<file path="src/rtl/trap_ctrl.sv">
// ---------------------------------------------------------------------------
// trap_ctrl
//
// Sequences supervisor trap entry and SRET return. In IDLE it picks one
// request (exception > SRET > interrupt). It then drains the pipeline
// (FLUSH), issues a one-shot CSR write (WRITE), and hands the new PC to
// fetch (REDIRECT).
//
// Parameters
//   DRAIN_TIMEOUT : FLUSH cycles allowed before a forced advance (>= 2)
//   VEC_EN        : allow vectored interrupt targets when stvec[1:0] == 01
//
// Ports
//   clk, rst                      clock, synchronous active-high reset
//   exc_valid/cause/tval/pc       synchronous exception (held until accept)
//   irq_pending[2:0]              {SEI, STI, SSI}
//   boundary, next_pc             instruction boundary and resume PC
//   sret_req                      SRET retiring (held until accept)
//   csr_stvec_q, csr_sepc_q       current stvec / sepc
//   sie_q, spie_q                 current sstatus.SIE / SPIE
//   pipe_drained                  pipeline empty
//   redirect_ready                fetch accepts redirect
//   accept                        pulse: request captured this cycle
//   flush                         kill/drain pipeline (FLUSH and WRITE)
//   trap_we / ret_we              one-cycle CSR write strobes
//   sepc_d, scause_d, stval_d,
//   sie_d, spie_d                 CSR write data (hold when no strobe)
//   redirect_valid, redirect_pc   redirect request to fetch
//   busy                          state != IDLE
//   drain_timeout                 pulse: FLUSH left on timeout
//
// Redirect handshake: redirect_valid is high for the whole REDIRECT state
// and redirect_pc is stable while it is high. The transfer happens on the
// clock edge where redirect_valid & redirect_ready are both high. On the
// next cycle the block is back in IDLE with redirect_valid low. Reset drops
// any redirect that has not yet been transferred.
// ---------------------------------------------------------------------------
module trap_ctrl #(
   parameter int DRAIN_TIMEOUT = 16,
   parameter bit VEC_EN        = 1'b1
) (
   input  logic        clk,
   input  logic        rst,
   input  logic        exc_valid,
   input  logic [4:0]  exc_cause,
   input  logic [31:0] exc_tval,
   input  logic [31:0] exc_pc,
   input  logic [2:0]  irq_pending,
   input  logic        boundary,
   input  logic [31:0] next_pc,
   input  logic        sret_req,
   input  logic [31:0] csr_stvec_q,
   input  logic [31:0] csr_sepc_q,
   input  logic        sie_q,
   input  logic        spie_q,
   input  logic        pipe_drained,
   input  logic        redirect_ready,
   output logic        accept,
   output logic        flush,
   output logic        trap_we,
   output logic        ret_we,
   output logic [31:0] sepc_d,
   output logic [31:0] scause_d,
   output logic [31:0] stval_d,
   output logic        sie_d,
   output logic        spie_d,
   output logic        redirect_valid,
   output logic [31:0] redirect_pc,
   output logic        busy,
   output logic        drain_timeout
);

   typedef enum logic [1:0] {
      S_IDLE     = 2'd0,
      S_FLUSH    = 2'd1,
      S_WRITE    = 2'd2,
      S_REDIRECT = 2'd3
   } state_t;

   typedef enum logic {
      K_TRAP = 1'b0,
      K_RET  = 1'b1
   } kind_t;

   localparam int             CW      = $clog2(DRAIN_TIMEOUT);
   localparam logic [CW-1:0]  CNT_MAX = CW'(DRAIN_TIMEOUT - 1);

   state_t        state_q, state_d;
   kind_t         kind_q;
   logic [CW-1:0] cnt_q;

   // Captured at accept.
   logic [31:0]   cap_sepc_q;
   logic [31:0]   cap_cause_q;   // bit 31 = interrupt, [4:0] = code
   logic [31:0]   cap_tval_q;
   logic [31:0]   cap_ret_pc_q;  // csr_sepc_q sampled when SRET is taken

   // Last values written, so the data outputs hold between strobes.
   logic [31:0]   sepc_h_q, scause_h_q, stval_h_q;
   logic          sie_h_q, spie_h_q;
   logic [31:0]   redirect_pc_q;

   // ---------------- request selection ----------------
   logic       irq_take;
   logic [4:0] irq_code;
   logic       take;
   logic       drain_done;

   assign irq_take = boundary & sie_q & (|irq_pending);

   // Interrupt priority: SEI > SSI > STI.
   always_comb begin
      irq_code = 5'd0;
      if (irq_pending[2])      irq_code = 5'd9;
      else if (irq_pending[0]) irq_code = 5'd1;
      else if (irq_pending[1]) irq_code = 5'd5;
   end

   // Requests are only looked at in IDLE; sources hold them while busy.
   assign take       = (state_q == S_IDLE) & ~rst & (exc_valid | sret_req | irq_take);
   assign drain_done = pipe_drained | (cnt_q == CNT_MAX);

   // ---------------- FSM ----------------
   always_ff @(posedge clk) begin
      if (rst) state_q <= S_IDLE;
      else     state_q <= state_d;
   end

   always_comb begin
      state_d = state_q;
      case (state_q)
         S_IDLE:     if (take) state_d = S_FLUSH;
         S_FLUSH:    if (drain_done) state_d = S_WRITE;
         S_WRITE:    state_d = S_REDIRECT;
         S_REDIRECT: if (redirect_ready) state_d = S_IDLE;
         default:    state_d = S_IDLE;
      endcase
   end

   // ---------------- capture and drain counter ----------------
   always_ff @(posedge clk) begin
      if (rst) begin
         kind_q       <= K_TRAP;
         cap_sepc_q   <= '0;
         cap_cause_q  <= '0;
         cap_tval_q   <= '0;
         cap_ret_pc_q <= '0;
      end else if (take) begin
         if (exc_valid) begin
            kind_q      <= K_TRAP;
            cap_sepc_q  <= exc_pc;
            cap_cause_q <= {1'b0, 26'b0, exc_cause};
            cap_tval_q  <= exc_tval;
         end else if (sret_req) begin
            kind_q       <= K_RET;
            cap_ret_pc_q <= csr_sepc_q;
         end else begin
            kind_q      <= K_TRAP;
            cap_sepc_q  <= next_pc;
            cap_cause_q <= {1'b1, 26'b0, irq_code};
            cap_tval_q  <= '0;
         end
      end
   end

   always_ff @(posedge clk) begin
      if (rst)                    cnt_q <= '0;
      else if (take)              cnt_q <= '0;
      else if (state_q == S_FLUSH) cnt_q <= cnt_q + 1'b1;
   end

   // ---------------- target computation ----------------
   logic [31:0] trap_base;
   logic [31:0] vec_off;
   logic [31:0] target;

   assign trap_base = {csr_stvec_q[31:2], 2'b00};
   assign vec_off   = {25'b0, cap_cause_q[4:0], 2'b00};

   always_comb begin
      target = trap_base;
      if (kind_q == K_RET)
         target = {cap_ret_pc_q[31:1], 1'b0};
      else if (VEC_EN && (csr_stvec_q[1:0] == 2'b01) && cap_cause_q[31])
         target = trap_base + vec_off;   // 32-bit wrap is intended
   end

   always_ff @(posedge clk) begin
      if (rst)                     redirect_pc_q <= '0;
      else if (state_q == S_WRITE) redirect_pc_q <= target;
   end

   // ---------------- CSR write strobes and data ----------------
   logic write_trap, write_ret;
   logic sie_new, spie_new;

   assign write_trap = (state_q == S_WRITE) & (kind_q == K_TRAP);
   assign write_ret  = (state_q == S_WRITE) & (kind_q == K_RET);
   assign sie_new    = (kind_q == K_TRAP) ? 1'b0  : spie_q;
   assign spie_new   = (kind_q == K_TRAP) ? sie_q : 1'b1;

   always_ff @(posedge clk) begin
      if (rst) begin
         sepc_h_q   <= '0;
         scause_h_q <= '0;
         stval_h_q  <= '0;
         sie_h_q    <= 1'b0;
         spie_h_q   <= 1'b0;
      end else begin
         if (write_trap) begin
            sepc_h_q   <= cap_sepc_q;
            scause_h_q <= cap_cause_q;
            stval_h_q  <= cap_tval_q;
         end
         if (write_trap | write_ret) begin
            sie_h_q  <= sie_new;
            spie_h_q <= spie_new;
         end
      end
   end

   // ---------------- outputs ----------------
   assign accept         = take;
   assign flush          = (state_q == S_FLUSH) | (state_q == S_WRITE);
   assign trap_we        = write_trap;
   assign ret_we         = write_ret;
   assign sepc_d         = write_trap ? cap_sepc_q  : sepc_h_q;
   assign scause_d       = write_trap ? cap_cause_q : scause_h_q;
   assign stval_d        = write_trap ? cap_tval_q  : stval_h_q;
   assign sie_d          = (write_trap | write_ret) ? sie_new  : sie_h_q;
   assign spie_d         = (write_trap | write_ret) ? spie_new : spie_h_q;
   assign redirect_valid = (state_q == S_REDIRECT);
   assign redirect_pc    = redirect_pc_q;
   assign busy           = (state_q != S_IDLE);
   // No pulse when the pipe drains on the same cycle the count runs out.
   assign drain_timeout  = (state_q == S_FLUSH) & (cnt_q == CNT_MAX) & ~pipe_drained;

endmodule

</file>
<file path="config.mk">
export PLATFORM = ihp-sg13g2
export DESIGN_NAME = trap_ctrl
export DESIGN_NICKNAME = d
export VERILOG_FILES = /design/src/rtl/trap_ctrl.sv
export SDC_FILE = /design/constraint.sdc
export NUM_CORES = 1
export LEC_CHECK = 0
export BUFFER_PORTS_ARGS = -buffer_cell sg13g2_buf_2
export CAP_MARGIN = 15
export CORE_MARGIN = 20
export CORE_UTILIZATION = 50
export CTS_CLUSTER_DIAMETER = 100
export CTS_CLUSTER_SIZE = 5
export DETAILED_ROUTE_END_ITERATION = 7
export GPL_TIMING_DRIVEN = 0
export PLACE_DENSITY_LB_ADDON = 0.15
export SYNTH_ARGS = -nofsm -noshare
export SYNTH_HDL_FRONTEND = slang
export SYNTH_SLANG_ARGS = --single-unit
</file>
<file path="constraint.sdc">
create_clock -name clk -period 2.5 [get_ports clk]
set_input_delay 0.75 -clock clk [delete_from_list [all_inputs] [get_ports clk]]
set_output_delay 0.75 -clock clk [all_outputs]
set_load 0.01 [all_outputs]
</file>
==> results.toml, run 1 <==
[status]
run_status = "finished, final reports clean"

[clock_tree]
cts_inserted_buffers = 57
clk_pin_slew_ps = 20
hold_buffers = 0
cts_max_path_buffers = 3
cts_tree = "built"
clockRootBuffer = "sg13g2_buf_8"
clk_latency_ps = 320
htree_levels = 3
cts_num_sinks = 237

[layout]
antenna-diode-count = 0
multi_input_comb_area_um2 = 8225
area.growth.synth_to_final_pct = 36.73
final-seq-area_um2 = 11610
layout-drive-gt1-share_pct = 22.54
final_net_count = 2010
final_cell_count_no_fill = 1832
filler_cell_count = 1925

[run]
max-cap-violations = 0

[place]
post-place-cells = 1769
globalplace.congestion = 0.5549
placement.io_buffers = 307
hpwlAfterDp_um = 43240
place_worst_setup_slack_ps = -310.2

[sta]
hold_violations = 0
worstMarginPinSlew_ps = 346.7
final-setup-viol-count = 0
fin_crit_ps = 2399
final-max-slew-violation-count = 0
worst_slew_margin_rel_pct = 86.17
fmax_mhz = 416.9
fin_crit_sh_pct = 95.95
drv_fanout = 0
grt_setup_unrepaired = "no"
timing.final.ws_setup_ps = 101.2
finalClockSkew_ps = 13.76

[pwr]
worst_ir_drop_vdd_v = 0.01090
comb_power_share_pct = 17.0
p_leak_uw = 0.9689
clockPowerShare_pct = 35.2
netSwitchingFraction_pct = 20.97
pwr_density_cell_nw_per_um2 = 435.5
power.sequential.fraction_pct = 47.8
p_total_uw = 12360
netSwitchingPower_uw = 2592
power_report.internal_total_uw = 9767

[routing]
via_count = 9914
postRouteAntennaNets = 0
detail_route.first_pass.iterations = 4
route.detailed.vias_per_inst = 5.412
sum_of_metal4_wire_segment_lengths_after_detailed_routing_um = 1897
wl_metal3_um = 23650
detail_route.wl_per_cell_um = 28.82
route.layer.metal2.wl_um = 27260
first_iter_violations = 450
remaining_drc_errors = 0
route.final.wire_length_um = 52800

[synthesis]
avgSynthCellArea_um2 = 18.08
dominant_combinational_cell_family_by_area_after_synthesis = "simple AND/OR/NAND/NOR gates"
synth_cell_type_count = 34
area_share_of_xor_xnor_cells_in_the_synthesized_design_pct = 1.678
syn_inst = 1148
seq_area_frac_synth_pct = 55.93
basic_gate_share_of_the_synthesized_area_counting_and_or_nand_and_nor_cells_pct = 21.05
yosys-mux-area-fraction_pct = 9.266
synth_seq_cells = 237
synth_area_um2 = 20760
netlist.area_leader.share_pct = 55.93
synthesis.yosys.warnings = 1
synth_compound_area_share_pct = 7.580
synth_top_cells_by_area = "sg13g2_dfrbpq_1 56%, sg13g2_mux2_1 9.3%, sg13g2_nor2b_1 4.5%, sg13g2_nor2_1 4.4%, sg13g2_nand2_1 2.8%"
synth_area_leader_cell = "sg13g2_dfrbpq_1"

[floorplanning]
design.portCount = 314
number_of_well_tap_cells_placed = 0
floorplan.initialDensity_pct = 50.91
placeableCoreArea_um2 = 40770
die_y_um = 243.8
total_die_area_um2 = 59420
dieWidth_um = 243.8
placement_rows = 53

[critical_path]
timing.critical_path.from_type = "flop"
path_class = "flop to primary output"
worstPathArrival_ps = 1650
setup.worst_path.end_class = "primary output"
required_ps = 1750
timing.critical_path.fanout_max = 8
ff2ff_setup_slack_ps = 760

[global_route]
global_route_wire_length_before_repair_um = 76510
number_of_antenna_violations_at_the_first_check_in_global_routing = 0
grt-ovfl-total = 0
grt_max_degree = 9
first_global_vias = 10313
groute.usage.overall_pct = 11.51

[hold_path]
hp-class = "flop to flop"
==> layer usage <==
layer	share of wire (%)	vias up	track usage, %
Metal1	-	5188	-
Metal2	52	4467	28.18
Metal3	45	259	18.64
Metal4	3.6	0	0.2224
Metal5	0	-	0
==> logic make-up after synthesis <==
family,after synthesis
flip-flops,237
XOR/XNOR,24
AO/OA/AOI/OAI,154
other,2
AND/OR/NAND/NOR,508
multiplexers,106
buffers and inverters,117
==> flip-flops by register name (all words and copies together), names as in the netlist <==
signal / count
state_q: 2
redirect_pc: 31
kind_q: 1
cap_sepc_q: 32
sie_h_q: 1
spie_h_q: 1
stval_h_q: 32
scause_h_q: 32
cap_cause_q: 6
cap_tval_q: 32
cnt_q: 4
cap_ret_pc_q: 31
sepc_h_q: 32
==> layout by cell type, fill, tap and decap left out, types with 13 or more instances in the layout <==
cell type	n
sg13g2_nor2b_1	102
sg13g2_buf_16	48
sg13g2_buf_1	139
sg13g2_a22oi_1	38
sg13g2_nand2_1	80
sg13g2_mux2_1	105
sg13g2_nand3_1	27
sg13g2_dfrbpq_1	237
sg13g2_a21o_1	18
sg13g2_buf_8	14
sg13g2_inv_1	19
sg13g2_a21oi_1	33
sg13g2_nor2_1	126
sg13g2_and2_1	36
sg13g2_tiehi	237
sg13g2_buf_4	13
sg13g2_nor3_1	51
sg13g2_o21ai_1	57
sg13g2_buf_2	332
sg13g2_nand2b_1	37
==> layout make-up <==
| cell class | count | share of cell area (%) |
|---|---|---|
| buffer | 97 | 2.889 |
| clock buffer | 58 | 8.502 |
| inverter | 19 | 0.3644 |
| multi-input combinational | 792 | 28.98 |
| sequential | 237 | 40.91 |
| tie | 238 | 6.086 |
| timing repair buffer | 391 | 12.27 |
==> synth_stat cells (all sizes together) <==
cell type  count
tiehi          1
buf           98
nand2b        37
and3          10
dfrbpq       237
a22oi         38
nor3          51
nor2         126
and4           2
nand4          8
nand3         27
a21o          18
nand2         81
nand3b         7
xor2          12
o21ai         57
mux2         106
xnor2         12
or3            3
or4            1
inv           19
and2          37
a21oi         33
nor2b        103
a221oi         8
or2            5
tielo          1
nor4          10
==> power by group through the flow <==
stage,logic (uW),registers (uW),clock network (uW)
final,2100,5910,4350
after CTS,2060,5910,4380
after global routing,2290,5940,4520
after floorplan,1200,5910,0
after detailed placement,2020,5940,0
after global placement,1860,5930,0
==> worst max-delay path, cell delays in order, from the launching register on <==
cell and delay (ps):
sg13g2_dfrbpq_1 170, sg13g2_buf_2 70, sg13g2_buf_2 110, sg13g2_nor2b_2 120, sg13g2_buf_4 110, sg13g2_nand2_2 80, sg13g2_buf_4 110, sg13g2_buf_8 90
sg13g2_buf_2 90, sg13g2_buf_4 110, sg13g2_mux2_1 180, sg13g2_buf_2 110
==> worst paths after layout <==
check | start | endpoint | depth (start not counted)
max reg2reg | state_q[1] | redirect_pc[25] | 12
min | redirect_pc[2] | redirect_pc[2] | 2
min reg2reg | redirect_pc[2] | redirect_pc[2] | 2
max | state_q[1] | scause_d[1] | 11
==> metrics by stage <==
stage | setup TNS, ps | hold slack (ps) | instance area, um2 | util [%]
floorplan | 0 | 275.3 | 22470 | -
global placement | 0 | 283.1 | 25260 | 61.94
detailed placement | -7054 | 290.1 | 25820 | 63.33
CTS | 0 | 298.4 | 28300 | 69.41
global route | 0 | 307.0 | 28380 | 69.61
finish | 0 | 298.3 | 28380 | 69.61
==> repair_timing <==
item                                    4_1_cts  5_1_grt
pin swaps                                     1        1
resized for setup                            16       15
endpoints found under the setup margin       89       80
endpoints found under the hold margin         0        0
setup buffers                                 3        3
cloned                                        0        0
Power figures use the tool's default switching activity.
==> run 2, diff against run 1 <==
--- a/config.mk
+++ b/config.mk
@@ -13,7 +13,7 @@
 export CTS_CLUSTER_SIZE = 5
 export DETAILED_ROUTE_END_ITERATION = 7
 export GPL_TIMING_DRIVEN = 0
-export PLACE_DENSITY_LB_ADDON = 0.15
+export PLACE_DENSITY = 0.77
 export SYNTH_ARGS = -nofsm -noshare
 export SYNTH_HDL_FRONTEND = slang
 export SYNTH_SLANG_ARGS = --single-unit
==> run 2 against run 1 <==
  * Worst setup slack gained 20 ps
  * Register-to-register slack is essentially flat
  * Sequential share of layout area is essentially flat
  * Total power grew 0.21%
  * Non-clock buffer count shrank 3
  * Routed wire length grew 0.16%
  * Design area is essentially flat
  * Clock power is essentially flat
==> results.toml, run 2 (synthesis gave the netlist of run 1 again) <==
[routing]
via_count = 9968
route.detailed.vias_per_inst = 5.450
first_iter_violations = 655
detail_route.first_pass.iterations = 4
remaining_drc_errors = 0
detail_route.wl_per_cell_um = 28.92
route.final.wire_length_um = 52890
postRouteAntennaNets = 0

[critical_path]
setup.worst_path.end_class = "primary output"
path_class = "flop to primary output"
crit-reg2reg-capture = "redirect_pc[22]"
required_ps = 1750
ff2ff_path_depth = 12
timing.critical_path.fanout_max = 8
r2r_start = "state_q[1]"
ff2ff_setup_slack_ps = 750
worstPathArrival_ps = 1630
timing.critical_path.from_type = "flop"

[floorplanning]
floorplan.initialDensity_pct = 50.91
placeableCoreArea_um2 = 40770
die_y_um = 243.8
placement_rows = 53
design.portCount = 314
number_of_well_tap_cells_placed = 0
total_die_area_um2 = 59420
dieWidth_um = 243.8

[layout]
antenna-diode-count = 0
final_cell_count_no_fill = 1829
layout_commonest_cell = "sg13g2_buf_2"
fin_util_pct = 69.57
layout-drive-gt1-share_pct = 22.58
area.growth.synth_to_final_pct = 36.65
most_used_cells_in_the_layout_excluding_fill_and_tap_cells = "332 x sg13g2_buf_2, 237 x sg13g2_dfrbpq_1, 237 x sg13g2_tiehi"
cell_area_after_layout_um2 = 28370
final_net_count = 2007

[sta]
fmax_mhz = 420.3
worst_slew_margin_rel_pct = 88.29
drv_fanout = 0
grt_setup_unrepaired = "no"
final-max-slew-violation-count = 0
fin_crit_ps = 2379
finalClockSkew_ps = 21.61
setup_tns_ps = 0
final-setup-viol-count = 0
fin_crit_sh_pct = 95.16
worstMarginPinSlew_ps = 293.5
finalHoldWorstSlack_ps = 298.8
hold_violations = 0

[global_route]
grt_max_degree = 11
first_global_vias = 10342
global_route_wire_length_before_repair_um = 76760
grt-ovfl-total = 0
groute.usage.overall_pct = 11.50
number_of_antenna_violations_at_the_first_check_in_global_routing = 0

[pwr]
pwr_density_cell_nw_per_um2 = 436.7
p_leak_uw = 0.9761
worst_ir_drop_vdd_v = 0.01280

[hold_path]
hp-class = "flop to flop"
worstHoldEndpoint = "cap_ret_pc_q[21]"
min_from = "cap_ret_pc_q[21]"
whs_path_depth = 2

[clock_tree]
cts_inserted_buffers = 57
clk_latency_ps = 330
cts_num_sinks = 237
cts_tree = "built"
hold_buffers = 0
clk_pin_slew_ps = 20
clockRootBuffer = "sg13g2_buf_8"
cts_max_path_buffers = 3
htree_levels = 3

[place]
instance_area_after_placement_um2 = 25820
hpwlAfterDp_um = 42890
placement.io_buffers = 307
post-place-cells = 1768
globalplace.congestion = 0.5472

[status]
run_status = "finished, final reports clean"

[run]
max-cap-violations = 0
-- run 2: changes by cell type in the layout (fill, tap and decap cells not counted), sizes merged --
| cell | previous run | this run |
|---|---|---|
| buf | 546 | 543 |
-- run 2: per-layer routing --
metal | track usage (%) | vias to the layer above | routed length (um)
Metal5 | 0 | - | 0
Metal4 | 0.3855 | 0 | 1875
Metal3 | 18.11 | 260 | 23440
Metal2 | 28.64 | 4505 | 27570
Metal1 | - | 5203 | -
-- run 2: cell type report --
cell class	instances	area [um2]
tie cells	238	1727
plain buffers	97	818.3
clock buffers	58	2413
inverters	19	103.4
multi-input cells	792	8223
fillers	1886	12410
repair buffers	388	3471
flip-flops and latches	237	11610
-- run 2: worst max-delay path: stages, from the launching register on --
cell and delay, ps:
sg13g2_dfrbpq_1 170, sg13g2_buf_2 70, sg13g2_buf_4 100, sg13g2_nor2b_2 100
sg13g2_buf_4 100, sg13g2_nand2_2 70, sg13g2_buf_4 110, sg13g2_buf_8 90
sg13g2_buf_2 90, sg13g2_buf_4 120, sg13g2_mux2_1 160, sg13g2_buf_2 120
-- run 2: where the power goes --
part,switching (uW),internal [uW]
Sequential,144,5760
Clock,1320,3060
Combinational,1150,946
-- run 2: worst max path at each step --
stage	depth (start not counted)	to	slack (ps)	start
after global placement	9	scause_d[29]	230	state_q[1]
after detailed placement	12	scause_d[1]	-220	state_q[1]
after CTS	11	scause_d[1]	6	state_q[1]
final	11	scause_d[3]	120	state_q[1]
after global routing	10	sie_d	10	state_q[1]
after floorplan	9	redirect_pc[31]	470	csr_stvec_q[11]
-- run 2: through the flow --
stage,worst slack [ps],total power [uW]
6_report,120.9,12390
2_1_floorplan,470.1,7112
5_1_grt,13.28,12760
3_3_place_gp,228.3,7801
4_1_cts,6.341,12360
3_5_place_dp,-217.6,7963
-- run 2: what timing repair did --
action / in CTS / in global routing
pin swaps: 0 / 1
gates resized for setup: 21 / 11
endpoints found under the setup margin: 89 / 81
setup buffers: 1 / 2
==> run 3, diff against run 2 <==
--- a/config.mk
+++ b/config.mk
@@ -5,6 +5,7 @@
 export SDC_FILE = /design/constraint.sdc
 export NUM_CORES = 1
 export LEC_CHECK = 0
+export ABC_AREA = 0
 export BUFFER_PORTS_ARGS = -buffer_cell sg13g2_buf_2
 export CAP_MARGIN = 15
 export CORE_MARGIN = 20
@@ -13,7 +14,7 @@
 export CTS_CLUSTER_SIZE = 5
 export DETAILED_ROUTE_END_ITERATION = 7
 export GPL_TIMING_DRIVEN = 0
-export PLACE_DENSITY = 0.77
+export PLACE_DENSITY_LB_ADDON = 0.25
 export SYNTH_ARGS = -nofsm -noshare
 export SYNTH_HDL_FRONTEND = slang
 export SYNTH_SLANG_ARGS = --single-unit
==> run 3 against run 2 <==
  * Core utilization up 0.33 points
  * Register-to-register slack better by 20 ps
  * Non-clock buffer count up 4
  * Clock power about the same
==> results.toml, run 3 (synthesis gave the netlist of run 1 again) <==
[critical_path]
timing.critical_path.fanout_max = 8
required_ps = 1750
timing.critical_path.from_type = "flop"
path_class = "flop to primary output"
worstPathArrival_ps = 1620
r2r_start = "state_q[1]"
ff2ff_setup_slack_ps = 770
setup.worst_path.end_class = "primary output"
crit-reg2reg-capture = "redirect_pc[14]"
ff2ff_path_depth = 12

[hold_path]
hp-class = "flop to flop"
worstHoldEndpoint = "redirect_pc[2]"
min_from = "redirect_pc[2]"
whs_path_depth = 2

[sta]
hold_violations = 0
finalClockSkew_ps = 15.11
drv_fanout = 0
fin_crit_ps = 2374
timing.final.ws_setup_ps = 125.5
fmax_mhz = 421.1
fin_crit_sh_pct = 94.98
worst_slew_margin_rel_pct = 87.71
worstMarginPinSlew_ps = 308.2
final-setup-viol-count = 0
grt_setup_unrepaired = "yes"
final-max-slew-violation-count = 0

[layout]
layout-drive-gt1-share_pct = 22.59
most_used_cells_in_the_layout_excluding_fill_and_tap_cells = "327 x sg13g2_buf_2, 237 x sg13g2_dfrbpq_1, 237 x sg13g2_tiehi"
antenna-diode-count = 0
layout_commonest_cell = "sg13g2_buf_2"
area.growth.synth_to_final_pct = 37.30
final_cell_count_no_fill = 1833
final_net_count = 2011

[global_route]
grt-ovfl-total = 0
grt_max_degree = 11
number_of_antenna_violations_at_the_first_check_in_global_routing = 0
groute.usage.overall_pct = 11.47
first_global_vias = 10379
global_route_wire_length_before_repair_um = 76850

[routing]
remaining_drc_errors = 0
detail_route.first_pass.iterations = 4
first_iter_violations = 439
route.final.wire_length_um = 52570
detail_route.wl_per_cell_um = 28.68
postRouteAntennaNets = 0
via_count = 9852
route.detailed.vias_per_inst = 5.375

[place]
place_worst_setup_slack_ps = -206.1
globalplace.congestion = 0.5444
placement.io_buffers = 307
post-place-cells = 1768
hpwlAfterDp_um = 42520

[floorplanning]
floorplan.initialDensity_pct = 50.91
die_y_um = 243.8
placement_rows = 53
dieWidth_um = 243.8
number_of_well_tap_cells_placed = 0
total_die_area_um2 = 59420
placeableCoreArea_um2 = 40770
design.portCount = 314

[pwr]
pwr_density_cell_nw_per_um2 = 435.9
p_leak_uw = 0.9582
worst_ir_drop_vdd_v = 0.008537
p_total_uw = 12420

[clock_tree]
cts_num_sinks = 237
cts_tree = "built"
clk_latency_ps = 320
cts_inserted_buffers = 57
cts_max_path_buffers = 3
clockRootBuffer = "sg13g2_buf_8"
clk_pin_slew_ps = 20
htree_levels = 3

[status]
run_status = "finished, final reports clean"

[run]
max-cap-violations = 0
-- run 3: changes by cell type in the layout (fill, tap and decap cells not counted) --
cell	change
sg13g2_buf_4	-2
sg13g2_mux2_2	+1
sg13g2_buf_2	-5
sg13g2_mux2_1	-1
sg13g2_buf_8	+8
sg13g2_buf_1	+3
sg13g2_nor2b_1	+1
sg13g2_nor2b_2	-1
-- run 3: critical path, cell delays in order (launching register included) --
cell             delay, ps
sg13g2_dfrbpq_1        170
sg13g2_buf_2            70
sg13g2_buf_4           100
sg13g2_nor2b_1         110
sg13g2_buf_4           120
sg13g2_nand2_2          80
sg13g2_buf_8           110
sg13g2_buf_2            90
sg13g2_buf_2           160
sg13g2_mux2_1          190
sg13g2_buf_2           100
-- run 3: worst max path at each step --
stage,cells past startpoint,slack (ps),endpoint,start
after floorplan,9,470,redirect_pc[31],csr_stvec_q[11]
after global routing,10,-1,stval_d[1],state_q[1]
after global placement,9,210,scause_d[30],state_q[1]
final,10,130,stval_d[1],state_q[1]
after detailed placement,12,-210,scause_d[2],state_q[1]
after CTS,11,20,scause_d[23],state_q[1]
-- run 3: per-layer routing --
layer	routed length, um	track usage, %	up-vias
Metal5	40	0	-
Metal4	1656	0.4448	6
Metal3	23530	18.46	220
Metal2	27350	28.02	4423
Metal1	-	-	5203
-- run 3: timing repair --
item	4_1_cts	5_1_grt
endpoints found under the setup margin	89	81
gates resized for setup	21	22
hold buffers	0	0
setup buffers	1	6
-- run 3: layout make-up --
class	count	area [um2]
buffer	97	845.5
clock buffer	58	2413
fill	1937	12270
inverter	19	103.4
multi-input combinational	792	8221
sequential	237	11610
tie	238	1727
timing repair buffer	392	3580
-- run 3: power by group --
group          switching (uW)  internal (uW)
logic                    1160            990
registers                 147           5760
clock network            1300           3060
total                    2610           9810
-- run 3: metrics by stage --
step                      hold WS (ps)  cell area, um2  utilization (%)  TNS (ps)
after floorplan                  275.3           22470                -         0
after global placement           283.5           25260            61.94         0
after detailed placement         292.9           25820            63.31     -5594
after CTS                        300.0           28310            69.44         0
after global routing             313.2           28500            69.90    -1.046
final                            296.0           28500            69.90         0
